===== src/rtl/adc_sample_sequencer.sv =====
// ADC command pacer: issues one conversion per DIV-cycle tick and emits DC-centred signed samples.
// Define ADC_SEQ_AVG4_EN to emit one sample per four captures, built from their average.
module adc_sample_sequencer #(
  parameter int         DIV      = 6250,
  parameter logic [4:0] CHANNEL  = 5'd1,
  parameter int         MIDSCALE = 2048,
  parameter int         TIMEOUT  = 1023
) (
  input  logic        clock_clk,
  input  logic        reset_sink_reset_n,
  input  logic        enable,
  output logic        command_valid,
  output logic [4:0]  command_channel,
  output logic        command_startofpacket,
  output logic        command_endofpacket,
  input  logic        command_ready,
  input  logic        response_valid,
  input  logic [4:0]  response_channel,
  input  logic [11:0] response_data,
  output logic        sample_valid,
  output logic [15:0] sample_data,
  input  logic        sample_ready,
  output logic        overrun,
  output logic        timeout_err,
  input  logic        err_clr
);

  localparam logic [15:0] TICK_LAST = 16'(DIV - 1);
  localparam logic [15:0] WAIT_LAST = 16'(TIMEOUT - 1);
  localparam logic [15:0] MID_CODE  = 16'(MIDSCALE);

  // IDLE: wait for tick | ISSUE: hold command until accepted | WAIT_RSP: await matching response
  typedef enum logic [1:0] {S_IDLE, S_ISSUE, S_WAIT_RSP} state_t;

  state_t      state_q, state_d;
  logic [15:0] tick_cnt_q, tick_cnt_d;
  logic [15:0] wait_cnt_q, wait_cnt_d;
  logic        sample_valid_q, sample_valid_d;
  logic [15:0] sample_data_q, sample_data_d;
  logic        overrun_q, overrun_d;
  logic        timeout_q, timeout_d;

  logic        tick;
  logic        rsp_match;
  logic        capture;
  logic        wait_expired;
  logic        emit;
  logic        drop;
  logic        lost_tick;
  logic [11:0] cap_data;
  logic [15:0] conv_data;

  always_comb begin
    tick       = enable && (tick_cnt_q == TICK_LAST);
    tick_cnt_d = 16'd0;
    if (enable && !tick) begin
      tick_cnt_d = tick_cnt_q + 16'd1;
    end
  end

  assign rsp_match = response_valid && (response_channel == CHANNEL);

  always_comb begin
    state_d      = state_q;
    wait_cnt_d   = 16'd0;
    capture      = 1'b0;
    wait_expired = 1'b0;
    case (state_q)
      S_IDLE: begin
        if (tick) state_d = S_ISSUE;
      end
      S_ISSUE: begin
        if (command_ready) state_d = S_WAIT_RSP;
      end
      S_WAIT_RSP: begin
        wait_cnt_d = wait_cnt_q + 16'd1;
        if (rsp_match) begin
          capture = 1'b1;
          state_d = S_IDLE;
        end else if (wait_cnt_q == WAIT_LAST) begin
          wait_expired = 1'b1;
          state_d      = S_IDLE;
        end
      end
      default: state_d = S_IDLE;
    endcase
  end

`ifdef ADC_SEQ_AVG4_EN
  logic [13:0] acc_q, acc_d;
  logic [1:0]  phase_q, phase_d;
  logic [13:0] acc_sum;

  always_comb begin
    acc_sum  = acc_q + {2'b00, response_data};
    cap_data = acc_sum[13:2];
    acc_d    = acc_q;
    phase_d  = phase_q;
    emit     = 1'b0;
    if (wait_expired) begin
      acc_d   = 14'd0;
      phase_d = 2'd0;
    end else if (capture) begin
      if (phase_q == 2'd3) begin
        emit    = 1'b1;
        acc_d   = 14'd0;
        phase_d = 2'd0;
      end else begin
        acc_d   = acc_sum;
        phase_d = phase_q + 2'd1;
      end
    end
  end

  always_ff @(posedge clock_clk) begin
    if (!reset_sink_reset_n) begin
      acc_q   <= 14'd0;
      phase_q <= 2'd0;
    end else begin
      acc_q   <= acc_d;
      phase_q <= phase_d;
    end
  end
`else
  assign cap_data = response_data;
  assign emit     = capture;
`endif

  assign conv_data = ({4'b0000, cap_data} - MID_CODE) << 4;

  // An untransferred sample wins over a fresh one unless it leaves in this same cycle.
  always_comb begin
    sample_valid_d = sample_valid_q;
    sample_data_d  = sample_data_q;
    drop           = 1'b0;
    if (emit) begin
      if (sample_valid_q && !sample_ready) begin
        drop = 1'b1;
      end else begin
        sample_valid_d = 1'b1;
        sample_data_d  = conv_data;
      end
    end else if (sample_valid_q && sample_ready) begin
      sample_valid_d = 1'b0;
    end

    lost_tick = tick && (state_q != S_IDLE);
    overrun_d = overrun_q && !err_clr;
    if (lost_tick || drop) overrun_d = 1'b1;
    timeout_d = timeout_q && !err_clr;
    if (wait_expired) timeout_d = 1'b1;
  end

  always_ff @(posedge clock_clk) begin
    if (!reset_sink_reset_n) begin
      state_q        <= S_IDLE;
      tick_cnt_q     <= 16'd0;
      wait_cnt_q     <= 16'd0;
      sample_valid_q <= 1'b0;
      sample_data_q  <= 16'd0;
      overrun_q      <= 1'b0;
      timeout_q      <= 1'b0;
    end else begin
      state_q        <= state_d;
      tick_cnt_q     <= tick_cnt_d;
      wait_cnt_q     <= wait_cnt_d;
      sample_valid_q <= sample_valid_d;
      sample_data_q  <= sample_data_d;
      overrun_q      <= overrun_d;
      timeout_q      <= timeout_d;
    end
  end

  assign command_valid         = (state_q == S_ISSUE);
  assign command_startofpacket = command_valid;
  assign command_endofpacket   = command_valid;
  assign command_channel       = CHANNEL;
  assign sample_valid          = sample_valid_q;
  assign sample_data           = sample_data_q;
  assign overrun               = overrun_q;
  assign timeout_err           = timeout_q;

endmodule

===== config.mk =====
export PLATFORM = ihp-sg13g2
export DESIGN_NAME = adc_sample_sequencer
export DESIGN_NICKNAME = d
export VERILOG_FILES = /design/src/rtl/adc_sample_sequencer.sv
export SDC_FILE = /design/constraint.sdc
export NUM_CORES = 1
export LEC_CHECK = 0
export BUFFER_PORTS_ARGS = -buffer_cell sg13g2_buf_2
export CORE_ASPECT_RATIO = 1.1
export CORE_MARGIN = 18
export CORE_UTILIZATION = 35
export CTS_CLUSTER_DIAMETER = 60
export DETAILED_ROUTE_END_ITERATION = 10
export GPL_ROUTABILITY_DRIVEN = 1
export GPL_TIMING_DRIVEN = 0
export SLEW_MARGIN = 25
export SYNTH_ARGS = -nofsm -noshare
export SYNTH_HDL_FRONTEND = slang
export SYNTH_SLANG_ARGS = --single-unit
export TNS_END_PERCENT = 20

===== constraint.sdc =====
create_clock -name clock_clk -period 2.5 [get_ports clock_clk]
set_input_delay 0.5 -clock clock_clk [delete_from_list [all_inputs] [get_ports clock_clk]]
set_output_delay 0.5 -clock clock_clk [all_outputs]
set_load 0.005 [all_outputs]

Word level (Yosys, flattened, before mapping):

Cells that the tools add are included.

* output and inout port bits: 27
* word-level logic and storage cells: 57
* input bits: 24
* register bits: 49

* mux-type cells: 17
* equal/unequal tests: 9
* reductions and logical operators: 20
* bitwise gates (word level): 1
* add/subtract/negate cells: 3

Operator list (count)
* adder 16 x 1 -> 16 bit, second input constant: 2
* == test 16 x 10 -> 1 bit, second input constant: 1
* == test 16 x 13 -> 1 bit, second input constant: 1
* 2-to-1 mux 1 bit: 12
* subtractor 12 bit, second input constant: 1
* logical AND 1 bit: 8
* 2-to-1 mux 2 bit: 4
* AND reduction 2 bit: 4
* case mux 2 bit (3 select lines): 1
* == test 5 x 1 -> 1 bit, second input constant: 1
* != test 2 bit, second input constant: 2
* nonzero test 2 bit: 2
* zero test 1 bit: 3
* != test 3 bit, second input constant: 1
* AND reduction 3 bit: 1
* == test 2 x 1 -> 1 bit, second input constant: 1
* == test 2 bit, second input constant: 1
* zero test 2 bit: 1
* != test 2 x 1 -> 1 bit, second input constant: 1
* logical OR 1 bit: 1
* inverter 1 bit: 1

Logic depth before layout (Yosys ltp):

Gate-level depths: netlist of the first run.

* word-level depth: 7
* depth in mapped cells: 6
* depth with buffers taken out: 4

Least setup slack after synthesis of the first run:

OpenSTA, ideal clock, no wires.

* path type: input to register
* start point: input port response_valid
* end point: register sample_data_q[10], in the netlist sample_data[10]
* path slack: 1.218 ns
* stages on the path: 6
* required time: 2.374 ns
* library setup time: 0.126 ns
* arrival: 1.156 ns
* path through: nor2b_1 -> and4_1 -> buf_1 -> buf_2 -> nand3_1 -> a21oi_1

* longest elaborated chain between the ends: 4

Ends and longest elaborated chain
* from (decl): RTL line 17 `input logic response_valid,`
* logical AND 1 bit: RTL line 61 `assign rsp_match = response_valid && (response_channel == CHANNEL);`
* 2-to-1 mux 1 bit: RTL line 77 `if (rsp_match) begin`
* 2-to-1 mux 1 bit: RTL line 68 `case (state_q)`
* AND reduction 2 bit (no source line)
* to (signal assigned): RTL line 168 `sample_data_q <= sample_data_d;`
* to (decl): RTL line 39 `logic [15:0] sample_data_q, sample_data_d;`

Every way passes these cells.
A chain may end at the register's enable or synchronous reset.

Worst setup path in the final report of the first run:

* start point: register tick_cnt_q[1]
* end point: register tick_cnt_q[13]

* longest elaborated chain between the ends: 5
* elaborated cells between the ends (all ways): 6

Ends and longest elaborated chain
* from (decl): RTL line 36 `logic [15:0] tick_cnt_q, tick_cnt_d;`
* from (signal assigned): RTL line 165 `tick_cnt_q <= tick_cnt_d;`
* parallel branches: the longest is 5 deep, another holds adder 16 x 1 -> 16 bit

Several ways; the timed one is not identified.

==> results of run 1 <==
[worst max-delay path, stage by stage, from the launching register on]
cell      delay (ps)
dfrbpq_1         220
or2_1            120
nor4_1           310
a21o_1           190
buf_2            120
buf_8             90
buf_1            150
nor2_1            70
[cell type report]
| cell class | instances | area, um2 | area share, % |
|---|---|---|---|
| repair buffers | 51 | 445 | 8.10 |
| tie cells | 58 | 421 | 7.67 |
| clock buffers | 9 | 131 | 2.38 |
| plain buffers | 22 | 180 | 3.27 |
| flip-flops and latches | 49 | 2400 | 43.7 |
| multi-input cells | 183 | 1810 | 32.9 |
| inverters | 12 | 65.3 | 1.19 |
| clock inverters | 7 | 38.1 | 0.694 |
[routing by layer]
metal / GRT usage, % / wire (um) / part of all wire, % / up-vias
Metal1: - / - / - / 1122
Metal2: 12.5 / 4340 / 58 / 831
Metal3: 7.31 / 3020 / 41 / 17
Metal4: 0 / 72 / 0.97 / 0
Metal5: 0 / 0 / 0 / -
[report_power, final]
part	internal [mW]	total [mW]	switching, mW
registers	1.06	1.06	0.00145
logic	0.0166	0.0386	0.0220
clock network	0.141	0.318	0.177
[flip-flops by register name, indices dropped and copies added (netlist names)]
name,flops
overrun,1
sample_data,12
sample_valid,1
state_q,2
tick_cnt_q,16
timeout_err,1
wait_cnt_q,16
[placed cells by master, fill, tap and decap left out, drive strengths merged, types with 11 or more instances in the layout]
master / n
nor4: 12
nand2: 11
nand4: 11
tiehi: 50
xnor2: 21
nand3: 21
a21oi: 18
inv: 19
o21ai: 14
nor2: 35
dfrbpq: 49
buf: 82
[worst paths after layout]
kind,from,to,slack [ps]
setup / recovery,tick_cnt_q[1],tick_cnt_q[13],1110
hold / removal,wait_cnt_q[0],wait_cnt_q[0],300
setup reg to reg,tick_cnt_q[1],tick_cnt_q[13],1110
hold reg to reg,wait_cnt_q[0],wait_cnt_q[0],300
[cells by family after synthesis]
| logic type | synth area share, % |
|---|---|
| and+or+nand+nor | 24.7 |
| AOI/OAI and AO/OA | 7.03 |
| buffers and inverters | 5.48 |
| other | 0.325 |
| DFF | 53.7 |
| xor gates and xnor gates | 8.77 |
[stage by stage]
stage	cell area, um2	utilization [%]	std cells
2_1_floorplan	4870	-	324
3_3_place_gp	5250	41.8	365
3_5_place_dp	5320	42.4	375
4_1_cts	5490	43.7	391
5_1_grt	5490	43.7	391
6_report	5490	43.7	391
==> results_dict.tcl, run 1 <==
set metrics [dict create \
    synthCells 268 \
    detail_route.iter0.violations 155 \
    synth-warning-count 1 \
    worst-r2r-cell-count 7 \
    wire_per_inst_um 19.0 \
    required_ps 2620 \
    globalRoute.totalOverflow 0 \
    port-buffer-count 41 \
    netlist_top_cells_count "dfrbpq_1, nor2_1, nand3_1, xnor2_1, buf_1" \
    vdd.ir_drop.worst_v 0.00153 \
    cts_resized 0 \
    insertion_delay_ps 230 \
    synth.top_cells.by_area "dfrbpq_1, xnor2_1, nor2_1, nand3_1, a21oi_1" \
    unrepaired_setup_endpoints_after_global_routing "no" \
    timing.hold.worst.class "register to register" \
    n_antenna_cell 0 \
    pwr_density_cell_nw_per_um2 258 \
    drt_wl_total_um 7430 \
    hold_viol 0 \
    routed_via_density 5.04 \
    timing.final.crit_share_pct 55.4 \
    status "complete, no violations" \
    die_outline_height_um 154 \
    numCtsBuffers 9 \
    place.gp.congestion 0.465 \
    max_freq_ghz 0.721 \
    cts.repair_timing.setup_buffer_count 0 \
    worst_pin_slew_ps 357 \
    wire_length_of_the_first_global_routing_pass_um 12000 \
    startpoint_type "register" \
    maximum_number_of_pins_on_one_net_before_global_route_repair 9 \
    power.leakage_nw 455 \
    cts_hold_buf 0 \
    timing.max_slew.rel_slack_pct 85.8 \
    area_of_the_die_um2 22200 \
    synth_top_area_cell "dfrbpq_1" \
    finalSetupViolations 0 \
    setup.worst_path.end_class "register" \
    layout_min_cycle_time_ps 1390 \
    ys_ff_latch 49 \
    cts.sink_count 49 \
    fin_ws_ps 1110 \
    core_box_area_um2 12500 \
    ys.flop_type "dfrbpq_1" \
    antenna_left 0 \
    syn-cell-area_um2 4470 \
    cts.clk_slew.worst_paths_ps 50 \
    total_power_mw 1.42 \
    initial_utilization_pct 35.6 \
    synth.yosys.seq_area_share_pct 53.7 \
    detailed_route_drc_error_count 0 \
    placement.setup.worst_slack_ps 916 \
    nWellTaps 0 \
    layout-drive-gt1-share_pct 13.8 \
    cts-root-to-sink-buffers 2 \
    hpwlAfterDp_um 5980 \
    via_count 1970 \
    io-pin-count 51 \
    cp_max_fanout 8 \
    finalHoldWorstSlack_ps 303 \
    fillerInstances 790 \
    synth_top_cell_area_share_pct 53.7 \
    drv_slew 0 \
    fp-row-count 31 \
    layout_area_growth_over_synthesis_pct 22.8 \
    first_pass_iters 4 \
    first_global_vias 2080 \
    worst_clock_skew_ps 4.66 \
    ctsRootBufferMaster "buf_4" \
    min_delay_path_depth 1 \
    worstSetupPathType "register to register" \
    cts_tree "built" \
    post_synth_num_cell_types 27 \
    antenna_violations_before_repair 0 \
    setup_total_negative_slack_ps 0 \
    fanout_violations 0 \
    die_x_um 144 \
    fin_nets 410 \
    synthesis.area_per_instance_um2 16.7 \
    cts_max_level 3 \
    max_cap_viol_count 0 \
    total_global_routing_track_utilization_pct 4.83 \
    cp.arrival_ps 1500 \
    yosys.cell_count.top_type "dfrbpq_1" \
]
(Power assumes the default switching activity.)
==> run 2, diff against run 1 <==
- clock period: 2.5 -> 1.2 ns (I/O delays scaled with it)
==> run 2 against run 1 <==
Net effect: final cell count up 1.5%; flip-flop and latch count unchanged; fmax up 21%; largest cell class unchanged.
==> results_dict.tcl, run 2 (synthesized netlist as in run 1, its figures left out) <==
set metrics [dict create \
    hold_end "sample_data[7]" \
    worst_clock_skew_ps 3.93 \
    hold_viol 0 \
    insertion_delay_ps 230 \
    wire_length_of_the_first_global_routing_pass_um 12100 \
    via_count 2014 \
    worst_path_dominant_cell_family "simple AND/OR/NAND/NOR gates" \
    cts.clk_slew.worst_paths_ps 50 \
    n_antenna_cell 0 \
    first_pass_iters 4 \
    cts-root-to-sink-buffers 2 \
    hold_path.startpoint "response_data[3]" \
    timing.max_slew.rel_slack_pct 88.6 \
    nWellTaps 0 \
    fanout_violations 0 \
    grt_use_metal2_pct 12.5 \
    globalRoute.totalOverflow 0 \
    routed_via_density 5.07 \
    cp_max_fanout 8 \
    area_of_the_die_um2 22200 \
    hpwlAfterDp_um 5980 \
    finalSetupViolations 0 \
    worst_r2r_endpoint "tick_cnt_q[13]" \
    crit-reg2reg-launch "tick_cnt_q[13]" \
    required_ps 1320 \
    most_frequent_standard_cell_in_the_layout_excluding_fill_and_tap_cells "tiehi" \
    placed_cells_incl_taps 375 \
    total_global_routing_track_utilization_pct 4.84 \
    cts_max_level 3 \
    ctsRootBufferMaster "buf_4" \
    fin_nets 416 \
    power.leakage_nw 447 \
    placement.setup.worst_slack_ps -195 \
    most-common-layout-cells "tiehi, buf_2, dfrbpq_1, nor2_1, buf_1" \
    timing.hold.worst.class "primary input to register" \
    numCtsBuffers 9 \
    worst-r2r-cell-count 7 \
    first_global_vias 2093 \
    antenna_left 0 \
    detail_route.iter0.violations 123 \
    fin_ws_ps 55.4 \
    layout-drive-gt1-share_pct 18.4 \
    grt.busiest_layer "Metal2" \
    critical_path_depth 7 \
    timing.critical_path.slowest_stage_cell "dfrbpq_1" \
    max_cap_viol_count 0 \
    total_power_mw 2.95 \
    initial_utilization_pct 35.6 \
    fp-row-count 31 \
    path_buf_inv 3 \
    groute.layer.metal3.usage_pct 7.32 \
    pwr_density_cell_nw_per_um2 525 \
    io-pin-count 51 \
    place.gp.congestion 0.465 \
    unrepaired_setup_endpoints_after_global_routing "yes" \
    fillerInstances 787 \
    cts_hold_buf 0 \
    regToRegSetupSlack_ps 60 \
    setup.worst_path.end_class "register" \
    path_cells "nor4_1 -> nor2b_2 -> a21o_1 -> buf_2 -> buf_8 -> buf_2 -> nor2_1" \
    startpoint_type "register" \
    core_box_area_um2 12500 \
    wire_per_inst_um 19.1 \
    drt_wl_total_um 7570 \
    vdd.ir_drop.worst_v 0.00570 \
    status "complete, no violations" \
    detailed_route_drc_error_count 0 \
    cts_tree "built" \
    layout_area_growth_over_synthesis_pct 25.8 \
    fin_cells 397 \
    layout_min_cycle_time_ps 1140 \
    cts.sink_count 49 \
    gr-usage-metal4_pct 0 \
    die_outline_height_um 154 \
    port-buffer-count 41 \
    die_x_um 144 \
    max_freq_ghz 0.874 \
    critical-path-top-cell-by-count "buf_2" \
    maximum_number_of_pins_on_one_net_before_global_route_repair 9 \
    worstSetupPathType "register to register" \
    antenna_violations_before_repair 0 \
    cpPeakStageDelay_ps 210 \
    timing.final.crit_share_pct 95.4 \
    cp.arrival_ps 1270 \
    drv_slew 0 \
    min_delay_path_depth 3 \
    worst_pin_slew_ps 286 \
]
## run 2: cell count changes in the layout (fill, tap and decap cells not counted), moves of 2 or more
cell,previous run,this run
nor4_2,1,5
buf_2,43,48
dfrbpq_1,49,44
nor2b_1,6,4
dfrbpq_2,0,5
nor2b_2,0,2
buf_4,9,11
nor4_1,11,7
## run 2: repair_timing
item                       in CTS  in global routing
setup endpoints to repair      18                 29
resized for setup               6                 14
pin swaps                       4                  3
setup buffers                   2                  4
## run 2: worst min-delay path, stage by stage
cell and delay [ps]:
buf_2 60, nand3_1 30, a21oi_1 50
## run 2: layout make-up
class                           instances  area (um2)  share of cell area (%)
Inverter                               12        65.3                    1.16
Clock inverter                          7        38.1                   0.678
Clock buffer                            9         131                    2.33
Tie cell                               58         421                    7.49
Buffer                                 22         183                    3.26
Sequential cell                        49        2410                    42.9
Multi-Input combinational cell        183        1860                    33.1
Timing Repair Buffer                   57         508                    9.04
## run 2: worst max-delay path by stage
stage                         from              end  slack [ps]
detailed placement   tick_cnt_q[1]   tick_cnt_q[13]        -200
finish              tick_cnt_q[13]   tick_cnt_q[13]          60
floorplan           response_valid  sample_data[10]         180
CTS                  wait_cnt_q[6]   wait_cnt_q[15]         -10
global placement     tick_cnt_q[1]    tick_cnt_q[8]          -7
global route         tick_cnt_q[4]   tick_cnt_q[13]         -40
## run 2: through the flow
stage	TNS, ps	instance area (um2)	util, %	hold slack [ps]
global route	-257	5620	44.8	151
finish	0	5620	44.8	177
global placement	-56.2	5250	41.8	281
detailed placement	-2430	5320	42.4	289
CTS	-9.94	5530	44.1	161
floorplan	0	4870	-	269
## run 2: layer usage
layer	up-vias	wire, um	part of all wire, %
Metal1	1135	-	-
Metal5	-	0	0
Metal2	854	4410	58
Metal4	0	94	1.2
Metal3	25	3060	40
## run 2: report_power, final
part           internal (mW)  total [mW]  switching (mW)
registers               2.20        2.21         0.00303
clock network          0.294       0.659           0.365
logic                 0.0349      0.0811          0.0461
total                   2.53        2.95           0.414
